`config.mk`:
```
export PLATFORM = asap7
export DESIGN_NAME = mag_detect_frame
export DESIGN_NICKNAME = d
export VERILOG_FILES = /design/src/rtl/mag_detect_frame.sv
export SDC_FILE = /design/constraint.sdc
export NUM_CORES = 1
export LEC_CHECK = 0
export BUFFER_PORTS_ARGS = -buffer_cell BUFx2_ASAP7_75t_R
export CORE_MARGIN = 1
export CORE_UTILIZATION = 56
export CORNER = TC
export DETAILED_ROUTE_END_ITERATION = 16
export PLACE_DENSITY = 0.93
export SYNTH_ARGS = -nofsm -noshare
export SYNTH_HDL_FRONTEND = slang
export SYNTH_SLANG_ARGS = --single-unit
```
`constraint.sdc`:
```
# times in ps, capacitances in fF
create_clock -name clk -period 2120 [get_ports clk]
set_input_delay 106 -clock clk [delete_from_list [all_inputs] [get_ports clk]]
set_output_delay 106 -clock clk [all_outputs]
set_load 1 [all_outputs]
```
`src/rtl/mag_detect_frame.sv`:
```
`default_nettype none
// +--------------------------------------------------------------------------+
// | mag_detect_frame: per-lane leading-sign counts, then frame min/shift.    |
// | Revision: 1.0                                                            |
// +--------------------------------------------------------------------------+
module mag_detect_frame #(
  parameter  int I_WIDTH = 24,
  parameter  int LANES   = 16,
  parameter  int GUARD   = 1,
  parameter  int BEAT_W  = 10,
  localparam int CNT_W   = $clog2(I_WIDTH + 1)
) (
  input  logic               clk,
  input  logic               rstn,
  input  logic               in_valid,
  input  logic               in_last,
  input  logic [I_WIDTH-1:0] din [0:LANES-1],
  output logic               out_valid,
  output logic               out_last,
  output logic [I_WIDTH:0]   dout [0:LANES-1],
  output logic [CNT_W-1:0]   o_cnt [0:LANES-1],
  output logic               o_exp_valid,
  output logic [CNT_W-1:0]   o_min_cnt,
  output logic [CNT_W-1:0]   o_shift,
  output logic [BEAT_W-1:0]  o_beats
);

  localparam logic [CNT_W-1:0]  C_ONE      = CNT_W'(1);
  localparam logic [CNT_W-1:0]  C_IW       = CNT_W'(I_WIDTH);
  localparam logic [CNT_W-1:0]  C_GP1      = CNT_W'(GUARD + 1);
  localparam logic [BEAT_W-1:0] C_BEAT_ONE = BEAT_W'(1);
  localparam logic [BEAT_W-1:0] C_BEAT_MAX = '1;

  // Run length of MSBs matching the sign bit; the sign bit itself counts.
  function automatic logic [CNT_W-1:0] f_lead_cnt(input logic [I_WIDTH-1:0] x);
    logic [CNT_W-1:0] c;
    logic             run;
    c   = C_ONE;
    run = 1'b1;
    for (int k = I_WIDTH - 2; k >= 0; k--) begin
      if (run && (x[k] == x[I_WIDTH-1])) c = c + C_ONE;
      else                                run = 1'b0;
    end
    return c;
  endfunction

  logic               r_out_valid;
  logic               r_out_last;
  logic [I_WIDTH:0]   r_dout [0:LANES-1];
  logic [CNT_W-1:0]   r_cnt  [0:LANES-1];

  always_ff @(posedge clk or negedge rstn) begin
    if (!rstn) begin
      r_out_valid <= 1'b0;
      r_out_last  <= 1'b0;
    end else begin
      r_out_valid <= in_valid;
      r_out_last  <= in_valid & in_last;
    end
  end

  generate
    for (genvar g = 0; g < LANES; g++) begin : g_lane
      always_ff @(posedge clk or negedge rstn) begin
        if (!rstn) begin
          r_dout[g] <= '0;
          r_cnt[g]  <= '0;
        end else if (in_valid) begin
          r_dout[g] <= {din[g][I_WIDTH-1], din[g]};
          r_cnt[g]  <= f_lead_cnt(din[g]);
        end
      end
      assign dout[g]  = r_dout[g];
      assign o_cnt[g] = r_cnt[g];
    end
  endgenerate

  logic [CNT_W-1:0]  w_lane_min;
  logic [CNT_W-1:0]  w_frame_min;
  logic [CNT_W-1:0]  w_shift;
  logic [BEAT_W-1:0] w_beats_next;

  always_comb begin
    w_lane_min = r_cnt[0];
    for (int k = 1; k < LANES; k++) begin
      if (r_cnt[k] < w_lane_min) w_lane_min = r_cnt[k];
    end
  end

  logic [CNT_W-1:0]  r_acc;
  logic [BEAT_W-1:0] r_beat_cnt;
  logic              r_first;
  logic              r_exp_valid;
  logic [CNT_W-1:0]  r_min_cnt;
  logic [CNT_W-1:0]  r_shift;
  logic [BEAT_W-1:0] r_beats;

  always_comb begin
    w_frame_min = r_first ? w_lane_min
                          : ((r_acc < w_lane_min) ? r_acc : w_lane_min);
    // Keep GUARD headroom bits in front of the normalised sign bit.
    w_shift = (w_frame_min > C_GP1) ? (w_frame_min - C_GP1) : '0;
    if (r_first)                       w_beats_next = C_BEAT_ONE;
    else if (r_beat_cnt == C_BEAT_MAX) w_beats_next = C_BEAT_MAX;
    else                               w_beats_next = r_beat_cnt + C_BEAT_ONE;
  end

  always_ff @(posedge clk or negedge rstn) begin
    if (!rstn) begin
      r_acc       <= C_IW;
      r_beat_cnt  <= '0;
      r_first     <= 1'b1;
      r_exp_valid <= 1'b0;
      r_min_cnt   <= '0;
      r_shift     <= '0;
      r_beats     <= '0;
    end else begin
      r_exp_valid <= 1'b0;
      if (r_out_valid) begin
        if (r_out_last) begin
          r_min_cnt   <= w_frame_min;
          r_shift     <= w_shift;
          r_beats     <= w_beats_next;
          r_exp_valid <= 1'b1;
          r_first     <= 1'b1;
          r_acc       <= C_IW;
        end else begin
          r_acc       <= w_frame_min;
          r_beat_cnt  <= w_beats_next;
          r_first     <= 1'b0;
        end
      end
    end
  end

  assign out_valid   = r_out_valid;
  assign out_last    = r_out_last;
  assign o_exp_valid = r_exp_valid;
  assign o_min_cnt   = r_min_cnt;
  assign o_shift     = r_shift;
  assign o_beats     = r_beats;

endmodule
`default_nettype wire

```
* Yosys cells after proc, flatten, opt, wreduce, memory -nomap -nowiden
Cells that the tools add are included.
** Operators by class
- Bitwise gates (word level) :: 2
- Reduce and logical (&&, ||, !) cells :: 354
- Add/subtract/negate cells :: 354
- Muxes and demuxes :: 1447
- Shifts and indexed selects :: 0
- Magnitude comparators :: 17
- Divide/modulo/power cells :: 0
- Multiply operators :: 0
- Equal/unequal tests :: 369
** Operator list (count)
- 5-bit two-way mux :: 723
- 5-bit by 1-bit adder with 5-bit output, second input constant :: 352
- 1-bit two-way mux :: 706
- 1-bit == test :: 368
- 1-bit logical AND :: 352
- 5-bit less-than comparator :: 16
- 2-bit two-way mux :: 16
- 10-bit two-way mux :: 2
- 10-bit by 1-bit adder with 10-bit output, second input constant :: 1
- 10-bit == test, second input constant :: 1
- 5-bit by 2-bit > comparator with 1-bit output, second input constant :: 1
- 5-bit by 2-bit subtractor with 5-bit output, second input constant :: 1
- 2-bit AND reduction :: 2
- 1-bit AND :: 1
- 1-bit inverter :: 1
** Word-level totals
- Register bits after elaboration :: 503
- Memories kept :: 0
- Bits in latches :: 0
- Bits in read-only memories :: 0
- Word-level logic and storage cells :: 2584
- Input port bits :: 388
- RAM bits :: 0
- Output and inout bits :: 503

* Depth between registers and ports, before layout
- Depth in word-level cells :: 68
- Mapped depth :: 60
- Gate-level depth less buffers :: 51

* Worst setup path after synthesis
No wires, ideal clock.
- Kind :: register -> register
- Start :: register r_cnt, in the netlist o_cnt[78]
- End :: register r_shift[2], in the netlist o_shift[2]
- Path slack :: 176.0 ps
- Arrival :: 1925.1 ps
- Cell stages (with the launch flop) :: 59
- Period minus slack after synthesis :: 1944.0 ps
- Data required time :: 2101.1 ps
- Cells stage by stage :: DFFASRHQNx1 -> INVx2 -> AO22x1 -> AO22x2 -> BUFx6f -> OR4x1 -> OA21x2 -> AO221x1 -> BUFx6f -> OA221x2 -> AO21x2 -> AO221x1 -> OA21x2 -> OA211x2 -> OA21x2 -> BUFx3 -> AOI22x1 -> OA211x2 -> [... 23 more ...] -> NAND2x2 -> BUFx6f -> AOI221x1 -> OA31x2 -> OR4x1 -> AO33x2 -> AO22x2 -> BUFx6f -> AO211x2 -> OA221x2 -> OAI21x1 -> AO21x2 -> AOI221x1 -> AO21x1 -> BUFx6f -> OA211x2 -> OAI22x1 -> AO22x2
** Between the ends
- Word-level cells in the longest chain between the ends :: 35
** Ends and longest elaborated chain
- start, declared :: line 50 : logic [CNT_W-1:0] r_cnt [0:LANES-1];
- start signal, assigned by index :: line 70 : r_cnt[g] <= f_lead_cnt(din[g]);
- 5-bit less-than comparator :: line 86 : if (r_cnt[k] < w_lane_min) w_lane_min = r_cnt[k];
- 5-bit two-way mux * :: line 86
- 5-bit less-than comparator :: line 86
- 5-bit two-way mux * :: line 86
- 5-bit less-than comparator :: line 86
- 5-bit two-way mux * :: line 86
- 5-bit less-than comparator :: line 86
- 5-bit two-way mux * :: line 86
- [... 19 more ...]
- 5-bit two-way mux * :: line 86
- 5-bit less-than comparator :: line 86
- 5-bit two-way mux * :: line 86
- 5-bit less-than comparator :: line 100 : : ((r_acc < w_lane_min) ? r_acc : w_lane_min);
- 5-bit two-way mux :: line 100
- 5-bit two-way mux * :: line 99 : w_frame_min = r_first ? w_lane_min
- 5-bit by 2-bit subtractor with 5-bit output / 5-bit by 2-bit > comparator with 1-bit output (equally long branches) :: line 102 : w_shift = (w_frame_min > C_GP1) ? (w_frame_min - C_GP1) : '0;
- 5-bit two-way mux * :: line 102
- end signal, assigned :: line 122 : r_shift <= w_shift;
- end, declared :: line 95 : logic [CNT_W-1:0] r_shift;
Mark *: on every way between the ends. The rest lies on a longest branch, timed or not.
A chain may end at the register's enable or synchronous reset.

* Worst setup path in the final report
- Start :: register r_cnt, in the netlist o_cnt[73]
- End :: register r_shift[2], in the netlist o_shift[2]
The elaborated chain is that of the path after synthesis.

==> run summary <==
Post-synth top flop - DFFASRHQNx1
GR Layer Usage M2 - 34.02%
Final setup fails - 0
Startpoint Class - register
Top delay family on crit path - compound AO/OA/AOI/OAI gates
M4 track demand over resource - 6.699%
Syn Area/Cell - 0.1211 um2
Commonest non-fill, non-tap cells in the layout - BUFx2 (889), INVx1 (796), AO21x1 (683)
Most common cell after layout, fill and taps aside - BUFx2
M3 WL post-DR - 7000 um
Die footprint - 1040 um2
Port Buffer Count - 890
Core ar. - 904.7 um2
Arrival time of the worst setup path - 2165 ps
Final worst slack - 36.34 ps
Via Count - 45100
Kind of critical path - register to register
Area growth syn-to-layout - 18.74%
Clock sink count - 503
Worst slew pin tran - 306.5 ps
DR WL M4 - 2643 um
Worst r2r src - o_cnt[73]$_DFFE_PN0P_
Share of cells above drive strength 1 - 34.47%
GR Util All Layers - 16.00%
Relative slew slack - 4.217%
Starting density of the core - 56.66%
Crit-path max cell delay - 76 ps
Worst endpoint required time - 2202 ps
Setup slack, reg-to-reg - 36 ps
Final net count - 5865
CP Capture Type - register
Worst r2r dst - o_shift[2]$_DFFE_PN0P_
Final Cycle Share - 98.29%
YS warnings - 1
Clk pin slew, worst setup/hold paths - 18 ps
Maxcap violations - 0
Slowest cell on crit path - DFFASRHQNx1
Post-Syn Instances - 4232
Flops & latches, synth - 503
Final Skew - 10.83 ps
Share of the yosys chip area belonging to registers - 37.20%
Max-slew violation count - 0
F_max - 0.4799 GHz
Shortest period the worst path allows - 2084 ps
Largest net degree at the start of global routing - 169
Die X - 32.25 um
Global route total overflow - 0
CTS root buf - BUFx8
Drt wl/cell - 2.513 um
Die Y - 32.25 um
Ant diodes - 0
CTS tree - done
Mapped cell area - 512.6 um2
Final Hold Viols - 0
GR peak layer - M2
H-tree depth - 1
Placer Congestion - 0.6276
Worst-skew pair later-pin latency - 104 ps
Final ANT Viol Nets - 0
Critical path buffer and inverter count - 2
Cell variety after synth - 50
Longest Clk Path Bufs - 3
Number of global-route vias before repair - 39820
Async SR Flop Fraction - 100.0%
DRT Pass-1 Iters - 4
M3 Usage GRT - 32.67%
R2r worst-path depth - 52
IO Pins - 891
Yosys top cell area share - 37.20%
Post-Route WL - 14510 um
Initial drt markers - 1506
Total CTS buffers - 29
First-pass GRT wire length - 21620 um
Dpl hpwl - 11460 um
CP most frequent cell - OA211x2
Cell Rows - 111
Hold/Removal Path Class - input port to asynchronous set/reset pin
Synth area leaders - DFFASRHQNx1 (37%), AO21x1 (12%), AND2x2 (8.0%), INVx1 (6.8%), OA21x2 (3.5%)
Vias per cell - 7.807
Post-Place Worst Slack - -22.99 ps
Post-synth top area cell - DFFASRHQNx1
Drt drc - 0
Status - finished, final reports clean
Critical Path Fanout Max - 13
DRT M2 WL - 3965 um
layout make-up:
cell class	count	area (um2)
clock buffers	42	11.24
clock inverters	10	1.837
fillers	4200	296.0
inverters	803	35.27
multi-input cells	2714	270.7
flip-flops and latches	503	190.7
well taps	278	8.106
tie cells	503	22.00
repair buffers	923	68.79
cell usage after synthesis, drive strengths merged, types with 5 or more instances:
cell,instances
INV,803
AO21,688
DFFASRHQN,503
AND2,471
BUF,212
AND3,185
OA21,177
NOR2,161
OR3,152
OA211,129
NAND2,123
OAI21,92
AOI21,85
AND4,57
OR4,50
AO221,46
AO22,32
OR2,32
AO32,27
AOI211,27
OR5,27
AND5,24
AO211,15
AOI22,13
XNOR2,12
AOI221,11
MAJ,11
OAI22,10
OA22,9
XOR2,9
OA31,7
AO33,5
NAND3,5
NOR3,5
logic make-up (layout without fill, tap and decap cells):
family | after synthesis | count (layout) | share of synthesized area, %
buffers and inverters | 1015 | 1778 | 10.03
AOI/OAI and AO/OA | 1389 | 1390 | 28.99
DFF | 503 | 503 | 37.20
adders and majority gates | 11 | 11 | 0.2816
and+or+nand+nor | 1292 | 1292 | 22.83
other | 1 | 503 | 0.008533
xor gates and xnor gates | 21 | 21 | 0.6571
state kept, by name, indices dropped and copies added, names as in the netlist:
register and cells:
o_cnt 80, o_min_cnt 5, o_exp_valid 1, o_shift 5
r_first 1, r_acc 5, r_beat_cnt 10, out_valid 1
o_beats 10, out_last 1, dout 384
layer usage:
metal  share of wire (%)  vias to the layer above
M1                     -                    16270
M2                    27                    23410
M3                    48                     4630
M4                    18                      769
M5                   6.0                       18
M6                  0.12                        6
M7                 0.096                        -
how the worst max path moves through the flow:
stage,end,start,depth (start not counted)
6_report,o_shift[2]$_DFFE_PN0P_,o_cnt[73]$_DFFE_PN0P_,52
5_1_grt,o_shift[2]$_DFFE_PN0P_,o_cnt[73]$_DFFE_PN0P_,52
4_1_cts,o_shift[2]$_DFFE_PN0P_,o_cnt[74]$_DFFE_PN0P_,52
3_5_place_dp,o_shift[2]$_DFFE_PN0P_,o_cnt[76]$_DFFE_PN0P_,51
3_3_place_gp,o_shift[3]$_DFFE_PN0P_,o_cnt[76]$_DFFE_PN0P_,51
2_1_floorplan,o_shift[2]$_DFFE_PN0P_,o_cnt[78]$_DFFE_PN0P_,58
metrics by stage:
| step | instance area [um2] | utilization [%] | std cells | hold slack, ps | setup TNS [ps] |
|---|---|---|---|---|---|
| floorplan | 534.5 | - | 4734 | 55.07 | 0 |
| finish | 608.6 | 67.28 | 5776 | 8.005 | 0 |
| global placement | 593.2 | 65.57 | 5704 | 56.76 | 0 |
| global route | 608.6 | 67.28 | 5776 | 9.434 | -6.485 |
| CTS | 607.0 | 67.09 | 5762 | 11.73 | 0 |
| detailed placement | 593.2 | 65.57 | 5704 | 57.10 | -94.83 |
what timing repair did:
action | CTS | global route
endpoints found under the setup margin | 13 | 15
setup buffers | 6 | 12
resized for setup | 2 | 3
hold buffers | 0 | 0
pin swaps | 3 | 4
gates cloned | 0 | 1
Power is left out: the tool's default activity adds up to more than one toggle a clock period on the data nets, which glitch-free logic cannot reach.
